[src/rtl/pinca_pkg.sv]
// Shared pipeline constants, fetch FSM encoding and the fetch payload type.
package pinca_pkg;

    localparam int unsigned ADDR_W  = 18;
    localparam int unsigned INSTR_W = 32;

    localparam logic [INSTR_W-1:0] NOP_INSTR = 32'h0000_0000;
    localparam logic [ADDR_W-1:0]  RESET_PC  = '0;

    typedef enum logic [1:0] {
        ISSUE   = 2'd0,
        BEAT    = 2'd1,
        CAPTURE = 2'd2,
        HOLD    = 2'd3
    } fetch_state_t;

    typedef struct packed {
        logic [INSTR_W-1:0] instr;
        logic [ADDR_W-1:0]  pc;
    } fetch_word_t;

endpackage

[src/rtl/fetch_skid_buf.sv]
// One-entry {instr, pc} skid buffer that absorbs the word fetched while decode is stalled.
module fetch_skid_buf
    import pinca_pkg::*;
(
    input  logic        clock,
    input  logic        reset,
    input  logic        i_load,
    input  logic        i_drain,
    input  logic        i_flush,
    input  fetch_word_t i_data,
    output logic        o_full,
    output fetch_word_t o_data
);

    logic        r_full;
    fetch_word_t r_data;

    // Flush wins over everything; a load always leaves the entry occupied.
    always_ff @(posedge clock or negedge reset) begin
        if (!reset) begin
            r_full <= 1'b0;
            r_data <= '0;
        end else if (i_flush) begin
            r_full <= 1'b0;
        end else if (i_load) begin
            r_full <= 1'b1;
            r_data <= i_data;
        end else if (i_drain) begin
            r_full <= 1'b0;
        end
    end

    assign o_full = r_full;
    assign o_data = r_data;

endmodule

[src/rtl/instr_fetch.sv]
// Instruction-fetch stage: PC, multi-beat fetch FSM on the controller port, and if_id output registers.
module instr_fetch
    import pinca_pkg::*;
#(
    parameter int unsigned PC_STEP       = 4,
    parameter int unsigned ACCESS_CYCLES = 2
)(
    input  logic               clock,
    input  logic               reset,
    output logic               if_mc_en,
    output logic [ADDR_W-1:0]  if_mc_addr,
    input  logic [INSTR_W-1:0] mc_if_data,
    input  logic               mem_mc_en,
    input  logic               stall,
    input  logic               branch_taken,
    input  logic [ADDR_W-1:0]  branch_target,
    output logic [INSTR_W-1:0] if_id_instr,
    output logic [ADDR_W-1:0]  if_id_pc,
    output logic               if_id_valid
);

    localparam int unsigned BEAT_W = (ACCESS_CYCLES > 1) ? $clog2(ACCESS_CYCLES) : 1;

    fetch_state_t       r_state;
    logic [BEAT_W-1:0]  r_beat;
    logic [ADDR_W-1:0]  r_pc;
    logic               r_mc_en;
    logic [INSTR_W-1:0] r_instr;
    logic [ADDR_W-1:0]  r_id_pc;
    logic               r_valid;

    logic               w_capture;
    logic               w_out_free;
    logic               w_buf_load;
    logic               w_buf_drain;
    logic               w_buf_full;
    fetch_word_t        w_fetched;
    fetch_word_t        w_buf_data;

    assign w_capture   = (r_state == CAPTURE);
    assign w_out_free  = !r_valid || !stall;
    assign w_fetched   = '{instr: mc_if_data, pc: r_pc};
    assign w_buf_load  = w_capture && !w_out_free && !branch_taken;
    assign w_buf_drain = !w_capture && w_buf_full && w_out_free && !branch_taken;

    fetch_skid_buf u_skid (
        .clock   (clock),
        .reset   (reset),
        .i_load  (w_buf_load),
        .i_drain (w_buf_drain),
        .i_flush (branch_taken),
        .i_data  (w_fetched),
        .o_full  (w_buf_full),
        .o_data  (w_buf_data)
    );

    // Branch redirect overrides the FSM and output path; otherwise outputs and FSM advance together.
    always_ff @(posedge clock or negedge reset) begin
        if (!reset) begin
            r_state <= ISSUE;
            r_beat  <= '0;
            r_pc    <= RESET_PC;
            r_mc_en <= 1'b0;
            r_instr <= NOP_INSTR;
            r_id_pc <= '0;
            r_valid <= 1'b0;
        end else if (branch_taken) begin
            r_state <= ISSUE;
            r_beat  <= '0;
            r_pc    <= branch_target & ~ADDR_W'(3);
            r_mc_en <= 1'b1;
            r_instr <= NOP_INSTR;
            r_valid <= 1'b0;
        end else begin
            if (w_capture && w_out_free) begin
                r_instr <= w_fetched.instr;
                r_id_pc <= w_fetched.pc;
                r_valid <= 1'b1;
            end else if (w_buf_drain) begin
                r_instr <= w_buf_data.instr;
                r_id_pc <= w_buf_data.pc;
                r_valid <= 1'b1;
            end else if (!stall) begin
                r_valid <= 1'b0;
            end

            case (r_state)
                ISSUE: begin
                    r_beat  <= '0;
                    r_mc_en <= 1'b1;
                    if (!mem_mc_en) r_state <= BEAT;
                end
                // A memory-stage access aborts the word; it restarts from the first beat.
                BEAT: begin
                    if (mem_mc_en) begin
                        r_state <= ISSUE;
                        r_beat  <= '0;
                    end else if (r_beat == BEAT_W'(ACCESS_CYCLES - 1)) begin
                        r_state <= CAPTURE;
                        r_mc_en <= 1'b0;
                    end else begin
                        r_beat <= r_beat + BEAT_W'(1);
                    end
                end
                CAPTURE: begin
                    r_pc <= r_pc + ADDR_W'(PC_STEP);
                    if (w_buf_load) begin
                        r_state <= HOLD;
                        r_mc_en <= 1'b0;
                    end else begin
                        r_state <= ISSUE;
                        r_mc_en <= 1'b1;
                    end
                end
                HOLD: begin
                    if (w_buf_drain) begin
                        r_state <= ISSUE;
                        r_mc_en <= 1'b1;
                    end
                end
            endcase
        end
    end

    assign if_mc_en    = r_mc_en;
    assign if_mc_addr  = r_pc;
    assign if_id_instr = r_instr;
    assign if_id_pc    = r_id_pc;
    assign if_id_valid = r_valid;

endmodule

[config.mk]
export PLATFORM = asap7
export DESIGN_NAME = instr_fetch
export DESIGN_NICKNAME = d
export VERILOG_FILES = /design/src/rtl/pinca_pkg.sv /design/src/rtl/fetch_skid_buf.sv /design/src/rtl/instr_fetch.sv
export SDC_FILE = /design/constraint.sdc
export NUM_CORES = 1
export LEC_CHECK = 0
export BUFFER_PORTS_ARGS = -buffer_cell BUFx2_ASAP7_75t_R
export CAP_MARGIN = 15
export CORE_ASPECT_RATIO = 0.5
export CORE_UTILIZATION = 59
export CORNER = WC
export CTS_BUF_LIST = BUFx4_ASAP7_75t_R
export DETAILED_ROUTE_END_ITERATION = 8
export GPL_TIMING_DRIVEN = 0
export PLACE_DENSITY = 0.84
export SETUP_SLACK_MARGIN = 2.0
export SLEW_MARGIN = 40
export SYNTH_ARGS = -nofsm -noshare
export SYNTH_HDL_FRONTEND = slang
export SYNTH_SLANG_ARGS = --single-unit
[constraint.sdc]
# times in ps, capacitances in fF
create_clock -name clock -period 500 [get_ports clock]
set_input_delay 25 -clock clock [delete_from_list [all_inputs] [get_ports clock]]
set_output_delay 25 -clock clock [all_outputs]
set_load 2 [all_outputs]
# Yosys cells after proc, flatten, opt, wreduce, memory -nomap -nowiden
# Cells that the tools add are included.
[word_totals]
ff_bits = 124
input_bits = 55
[op_classes]
addsub = 2
eq_ne = 9
n_mux = 31
n_bitwise = 1
n_reduce_logical = 22
[op_table]
columns = ["op", "n"]
rows = [
  ["2-to-1 mux 32 bit", 3],
  ["2-to-1 mux 18 bit", 4],
  ["adder 18 x 3 -> 18 bit, second input constant", 1],
  ["2-to-1 mux 1 bit", 15],
  ["2-to-1 mux 2 bit", 6],
  ["inequality test 3 bit, second input constant", 3],
  ["nonzero test 3 bit", 3],
  ["case mux 2 bit (4 select lines)", 1],
  ["logical AND 1 bit", 6],
  ["AND reduction 3 bit", 2],
  ["zero test 1 bit", 5],
  ["== test 2 bit, second input constant", 2],
  ["inequality test 4 x 1 -> 1 bit, second input constant", 1],
  ["inequality test 4 bit, second input constant", 1],
  ["case mux 1 bit (4 select lines)", 1],
  ["AND reduction 2 bit", 2],
  ["nonzero test 2 bit", 2],
  ["inequality test 3 x 2 -> 1 bit, second input constant", 1],
  ["== test 2 x 1 -> 1 bit, second input constant", 1],
  ["zero test 2 bit", 1],
  ["case mux 1 bit (2 select lines)", 1],
  ["adder 1 bit, second input constant", 1],
  ["logical OR 1 bit", 1],
  ["inverter 1 bit", 1],
]

# Depth between registers and ports, before layout
# Gate-level depths: netlist of run 1.
[depth]
word_depth = 8
mapped_depth = 9

# By module
# Synthesis of run 1 repeated with hierarchy kept, for this count alone.
[unflattened]
hier_cells = 646
area_unflattened_um2 = 91.300
[by_module_without_submodules]
columns = ["mod", "n_inst", "cells_each", "area_each_um2"]
rows = [
  ["instr_fetch", 1, 424, 58.189],
  ["fetch_skid_buf", 1, 222, 33.111],
]

# Worst setup path before layout of run 1
# No wires, ideal clock.
[synth_timing]
path_kind = "register -> register"
from = "register r_state[1]"
to = "register r_id_pc[9] (netlist: if_id_pc[9])"
setup_time_ps = 34.4
t_arrival_ps = 400.4
required_ps = 465.6
slack_ps = 65.2
path_stages_with_launch = 7
path_buffers = 2
period_less_slack_ps = 434.8
path_cell_list = "DFFASRHQNx1 INVx1 OA211x2 BUFx2 BUFx2 NAND2x1 AO31x2"
[synth_via]
elab_chain_len = 7
word_cells_on_any_way = 9
cone_classes = "eq/ne: 1; mux: 1; reduce/logical: 7"
[synth_rtl]
columns = ["item", "line_no", "source"]
rows = [
  ["start, declared", "instr_fetch.sv:24", "fetch_state_t r_state;"],
  ["start signal, assigned", "instr_fetch.sv:60", "r_state <= ISSUE;"],
  ["start signal, assigned", "instr_fetch.sv:68", "r_state <= ISSUE;"],
  ["start signal, assigned", "instr_fetch.sv:91", "if (!mem_mc_en) r_state <= BEAT;"],
  ["== test 2 bit (*)", "instr_fetch.sv:40", "assign w_capture = (r_state == CAPTURE);"],
  ["zero test 1 bit", "instr_fetch.sv:44", "assign w_buf_drain = !w_capture && w_buf_full && w_out_free && !branch_taken;"],
  ["logical AND 1 bit (3 in series)", "instr_fetch.sv:44", ""],
  ["nonzero test 2 bit (no source line)", "n/a", ""],
  ["AND reduction 2 bit (no source line)", "n/a", ""],
  ["end signal, assigned", "instr_fetch.sv:77", "r_id_pc <= w_fetched.pc;"],
  ["end signal, assigned", "instr_fetch.sv:81", "r_id_pc <= w_buf_data.pc;"],
  ["end, declared", "instr_fetch.sv:29", "logic [ADDR_W-1:0] r_id_pc;"],
]
# Mark *: on every way between the ends. The rest lies on a longest branch, timed or not.
# A chain may end at the register's enable or synchronous reset.

# Worst setup path after layout of run 1
[layout_timing]
from = "register r_state[1]"
to = "register r_id_pc[11] (netlist: if_id_pc[11])"
# Same word-level chain as after synthesis.

==> results.json, run 1 <==
{
  "status": "finished, final reports clean",
  "vias": 7225,
  "clockRootBuffer": "BUFx4",
  "netlist.area_leader.share_pct": 47.7,
  "grt_max_degree": 46,
  "seq_area_frac_synth_pct": 47.7,
  "htreeDepth": 4,
  "clkLatencyLatePin_ps": 107,
  "initial_utilization_pct": 61.1,
  "combPwrFrac_pct": 21.1,
  "die_w_um": 19.8,
  "worstSetupStartpoint": "r_state[1]",
  "syn_inst": 633,
  "grt-busiest-layer": "M2",
  "die_area_um2": 216,
  "io_buffer_count": 117,
  "intPower_mw": 0.281,
  "worst_pin_slew_ps": 150,
  "setup-violations-final": 0,
  "cp.required_ps": 576,
  "numCtsBuffers": 17,
  "final_cell_area_um2": 123,
  "min_period_ps": 476,
  "syn2layout_area_growth_pct": 31.2,
  "rows": 32,
  "setup_tns_ps": 0,
  "dpl_cell_area_um2": 110,
  "use_m4_pct": 3.80,
  "dp_hpwl_um": 1410,
  "relSlewSlack_pct": 53.1,
  "synth_cell_types": 35,
  "min_from": "mc_if_data[25]",
  "p_switching_mw": 0.136,
  "p_sw_share_pct": 32.5,
  "clockBufferDepth": 2,
  "nets": 1081,
  "grt_use_m3_pct": 23.4,
  "dp_slack_ps": 23.2,
  "wirelength_um": 2030,
  "postSynthAreaPerCell_um2": 0.148,
  "hold_path_class": "input pin to flip-flop",
  "final_max_slew_viol_count": 0,
  "firstDrtPassIters": 4,
  "synth.area.top_cells": "DFFASRHQNx1 48%, NAND2x1 8.0%, BUFx2 5.7%",
  "r2r-start": "r_state[1]",
  "synth-main-ff-cell": "DFFASRHQNx1",
  "finalCritPeriodShare_pct": 95.2,
  "use_m2_pct": 27.0,
  "skew_ps": 7.86,
  "finalPower_mw": 0.419,
  "yosysMostFrequentCell": "DFFASRHQNx1",
  "rsz0062_at_grt": "no",
  "grt_pass1_wl_um": 3270,
  "arrival_ps": 552,
  "power_density_mw_per_mm2": 3400,
  "coreArea_um2": 153,
  "critPathMaxFanout": 10,
  "path_class": "flip-flop to flip-flop",
  "reg2reg_slack_ps": 24,
  "drtIter0Drc": 238,
  "synth_warnings": 1,
  "min_delay_worst_endpoint": "u_skid.o_data[43]",
  "synth.largest_area_cell": "DFFASRHQNx1",
  "end_kind": "flip-flop",
  "drive_gt1_share_pct": 47.4,
  "synth_commonest_cells": "118 x DFFASRHQNx1, 86 x NAND2x1, 73 x BUFx2, 68 x INVx1, 43 x AO21x1",
  "seqPwrFrac_pct": 44.3,
  "wire_per_inst_um": 1.84,
  "syn_area_um2": 93.8,
  "grt_pass1_vias": 6753,
  "drc": 0,
  "holdPathStages": 4,
  "path_clk_slew_ps": 33,
  "peakVddDrop_mv": 1.51,
  "n_antenna_cell": 0,
  "r2r_end": "if_id_pc[11]",
  "drtAntennaViolNets": 0,
  "ios": 125,
  "r2r_cells": 7,
  "grt_use_total_pct": 11.6,
  "start_kind": "flip-flop",
  "p_leak_nw": 1300,
  "max_clock_freq_mhz": 2100,
  "final_hold_viol_count": 0,
  "synth_seq_cells": 118,
  "cap_viol_max_count": 0,
  "tritoncts": "done",
  "dieHeight_um": 10.9,
  "async_flop_share_pct": 100,
  "gp_congestion": 0.570,
  "finish.utilization_pct": 80.1,
  "via_per_inst": 6.55,
  "grt_overflow_total": 0,
  "fillers": 730,
  "clkSinkCount": 118,
  "clockPowerShare_pct": 34.6,
  "fin_ws_ps": 24.1
}
-- cell families after synthesis --
logic type	Yosys count	share of synthesized area, %
and+or+nand+nor	210	20.1
buffers and inverters	150	9.86
AOI/OAI and AO/OA	142	20.4
DFF	118	47.7
xor gates and xnor gates	10	1.73
other	2	0.0933
adders and majority gates	1	0.140
-- final cells by class --
type,count,area [um2],area share [%]
Clock inverter,14,1.04,0.842
Buffer,80,6.14,4.99
Inverter,70,3.12,2.54
Timing Repair Buffer,254,19.2,15.6
Tie cell,122,5.34,4.34
Clock buffer,18,1.84,1.49
Sequential cell,118,44.7,36.4
Tap cell,64,1.87,1.52
Multi-Input combinational cell,363,39.7,32.3
-- power by group through the flow --
| stage | combinational, mW | clock [mW] | sequential [mW] |
|---|---|---|---|
| 6_report | 0.0882 | 0.145 | 0.185 |
| 3_3_place_gp | 0.0722 | 0 | 0.190 |
| 4_1_cts | 0.0864 | 0.145 | 0.185 |
| 5_1_grt | 0.0926 | 0.154 | 0.186 |
| 3_5_place_dp | 0.0747 | 0 | 0.190 |
| 2_1_floorplan | 0.0497 | 0 | 0.189 |
-- timing repair --
action / 4_1_cts / 5_1_grt
setup endpoints to repair: 0 / 4
setup buffers: 0 / 0
hold buffers: 122 / 13
resized for setup: 0 / 1
hold endpoints to repair: 171 / 13
-- state kept, by name, summed over array words and instances (netlist names) --
name and cells:
r_state 2, if_mc_addr 16, u_skid.o_full 1, if_id_valid 1, if_mc_en 1, r_beat 1, u_skid.o_data 48, if_id_pc 16
if_id_instr 32
-- worst max-delay path, cell delays in order, from the launching register on --
cell and delay [ps]:
DFFASRHQNx1 135, OA21x2 54, BUFx4f 40, NOR3x1 37
BUFx3 52, BUFx6f 43, BUFx6f 41, AO31x2 36
-- placed cells by master, fill, tap and decap left out, types with 2 or more instances in the layout --
cell         count
OA21x2          20
OR5x1            6
INVx1           67
AND3x1           2
NOR2x1          38
DFFASRHQNx1    118
TIELOx1          4
AND4x1           3
AOI21x1          2
BUFx4           18
INVx4            5
OA31x2          16
XNOR2x2          9
AO31x2          20
INVx3            3
OAI21x1          5
AND2x2          18
BUFx3            4
NAND2x1         86
INVx2            8
AO21x1          43
OR4x1            8
AO32x1          32
BUFx2          323
BUFx6f           3
OR3x1           10
OR2x2           37
TIEHIx1        118
-- worst max-delay path by stage --
stage	slack [ps]	cells after the start	end
after floorplan	65	6	if_id_pc[9]
after global placement	26	6	if_id_pc[12]
after detailed placement	23	6	if_id_pc[12]
after CTS	16	6	if_id_pc[14]
after global routing	10	9	if_id_pc[8]
final	24	7	if_id_pc[11]
-- metal layers --
metal  vias to the layer above  routed length [um]
M1                        2726                   -
M7                           -                   0
M2                        3828                 690
M5                           2                  64
M6                           0                   0
M4                          86                 281
M3                         583                 994
-- metrics by stage --
stage / hold slack [ps] / cells
2_1_floorplan: -3.25 / 753
3_3_place_gp: 63.7 / 934
3_5_place_dp: 39.5 / 936
4_1_cts: 0.0584 / 1090
5_1_grt: 0.127 / 1103
6_report: 4.77 / 1103
Power figures use the tool's default switching activity.
==> run 2, diff against run 1 <==
- CORE_UTILIZATION: 59 -> 63
- PLACE_DENSITY: 0.84 -> 0.89
- clock period: 500 -> 615 ps (I/O delays scaled with it)
==> run 2 against run 1 <==
Count of clock-buffer cells in the layout unchanged. Register-to-register slack better by 100 ps. Sequential power down 18%. First-iteration DRC count up 13%. Die area down 5.5%. Sequential share of layout area up 0.62 points. Clock skew up 0.87 ps. Setup slack better by 100 ps. Flip-flop and latch count unchanged. Via count up 0.12%. Final cell count down 2.7%.
==> results.json, run 2 (synthesis results as in run 1) <==
{
  "status": "finished, final reports clean",
  "grt_overflow_total": 0,
  "dp_slack_ps": 141,
  "drive_gt1_share_pct": 45.8,
  "clockRootBuffer": "BUFx4",
  "wirelength_um": 2060,
  "firstDrtPassIters": 4,
  "max_clock_freq_mhz": 2050,
  "numCtsBuffers": 17,
  "n_antenna_cell": 0,
  "final_common_cell": "BUFx2",
  "fin_ws_ps": 127,
  "syn2layout_area_growth_pct": 29.0,
  "rsz0062_at_grt": "no",
  "drtAntennaViolNets": 0,
  "grt_pass1_vias": 6656,
  "nets": 1054,
  "min_period_ps": 488,
  "power_density_mw_per_mm2": 2820,
  "end_kind": "flip-flop",
  "arrival_ps": 564,
  "ios": 125,
  "dp_hpwl_um": 1430,
  "setup-violations-final": 0,
  "final_max_slew_viol_count": 0,
  "layout_common_cells": "296 x BUFx2, 118 x DFFASRHQNx1, 118 x TIEHIx1",
  "drc": 0,
  "critPathMaxFanout": 10,
  "cp.required_ps": 690,
  "wl_m3_um": 1040,
  "io_buffer_count": 117,
  "post_cts_resized": 0,
  "final_cell_area_um2": 121,
  "worst_pin_slew_ps": 165,
  "peakVddDrop_mv": 1.34,
  "grt_pass1_wl_um": 3240,
  "path_clk_slew_ps": 34,
  "hold_path_class": "input pin to flip-flop",
  "vias": 7234,
  "coreArea_um2": 144,
  "gp_congestion": 0.562,
  "grt_max_degree": 47,
  "skew_ps": 8.73,
  "finalCritPeriodShare_pct": 79.4,
  "dpl_cell_area_um2": 110,
  "rows": 31,
  "htreeDepth": 4,
  "die_w_um": 19.3,
  "final_hold_viol_count": 0,
  "tritoncts": "done",
  "cts_setup_buffers": 0,
  "die_area_um2": 205,
  "p_leak_nw": 1260,
  "path_class": "flip-flop to flip-flop",
  "grt_use_total_pct": 12.5,
  "largest_reg_flops": 48,
  "initial_utilization_pct": 65.0,
  "clockBufferDepth": 2,
  "dieHeight_um": 10.6,
  "drt-m2-wl_um": 659,
  "drtIter0Drc": 270,
  "clkSinkCount": 118,
  "start_kind": "flip-flop",
  "setup_tns_ps": 0,
  "cap_viol_max_count": 0,
  "finalPower_mw": 0.341,
  "wire_per_inst_um": 1.92,
  "clkLatencyLatePin_ps": 108,
  "via_per_inst": 6.74,
  "relSlewSlack_pct": 48.5,
  "m4_length_um": 280,
  "fillers": 576
}
## run 2: path summary, 6_finish.rpt
check / startpoint / to / slack (ps) / cells after the start
worst min-delay path: mem_mc_en / r_beat / 3 / 5
min in group asynchronous: reset / u_skid.o_data[14] / 9 / 5
worst min register to register: u_skid.o_full / if_id_valid / 100 / 1
worst max register to register: r_state[1] / if_id_pc[12] / 127 / 6
worst max-delay path: r_state[1] / if_id_pc[12] / 127 / 6
max in group asynchronous: reset / u_skid.o_data[32] / 511 / 6
## run 2: per-layer routing
metal	GRT usage, %	up-vias	part of all wire [%]
M7	0	-	0
M6	0	0	0
M5	3.63	0	3.9
M4	4.15	91	14
M3	26.5	643	50
M2	26.7	3831	32
M1	-	2669	-
## run 2: through the flow
stage	util, %	hold WS, ps	std cells
floorplan	-	2.50	753
global placement	75.8	69.2	932
detailed placement	76.4	46.0	934
CTS	83.6	0.242	1067
global route	83.9	0.182	1073
finish	83.9	3.35	1073
## run 2: area by class of cell
cell class | count | area, um2 | share of cell area (%)
buffer | 80 | 6.14 | 5.07
clock inverter | 13 | 1.02 | 0.844
sequential | 118 | 44.7 | 37.0
inverter | 70 | 3.11 | 2.57
multi-input combinational | 363 | 39.7 | 32.8
tap | 62 | 1.81 | 1.49
timing repair buffer | 227 | 17.3 | 14.3
tie | 122 | 5.34 | 4.41
clock buffer | 18 | 1.84 | 1.52
## run 2: report_power, final
| group | leakage, nW | total (mW) | internal (mW) | switching, mW |
|---|---|---|---|---|
| Clock | 45.3 | 0.119 | 0.0480 | 0.0708 |
| Sequential | 290 | 0.151 | 0.144 | 0.00689 |
| Combinational | 925 | 0.0709 | 0.0362 | 0.0338 |
| Total | 1260 | 0.341 | 0.228 | 0.112 |
## run 2: timing repair
item                                    CTS  global route
hold buffers                            102             6
endpoints found under the setup margin    0             0
endpoints found under the hold margin   125             6
## run 2: worst max-delay path: stages (launching register included)
cell	delay (ps)
DFFASRHQNx1	127
INVx1	66
OA211x2	78
BUFx2	49
BUFx2	65
NAND2x1	31
AO31x2	37
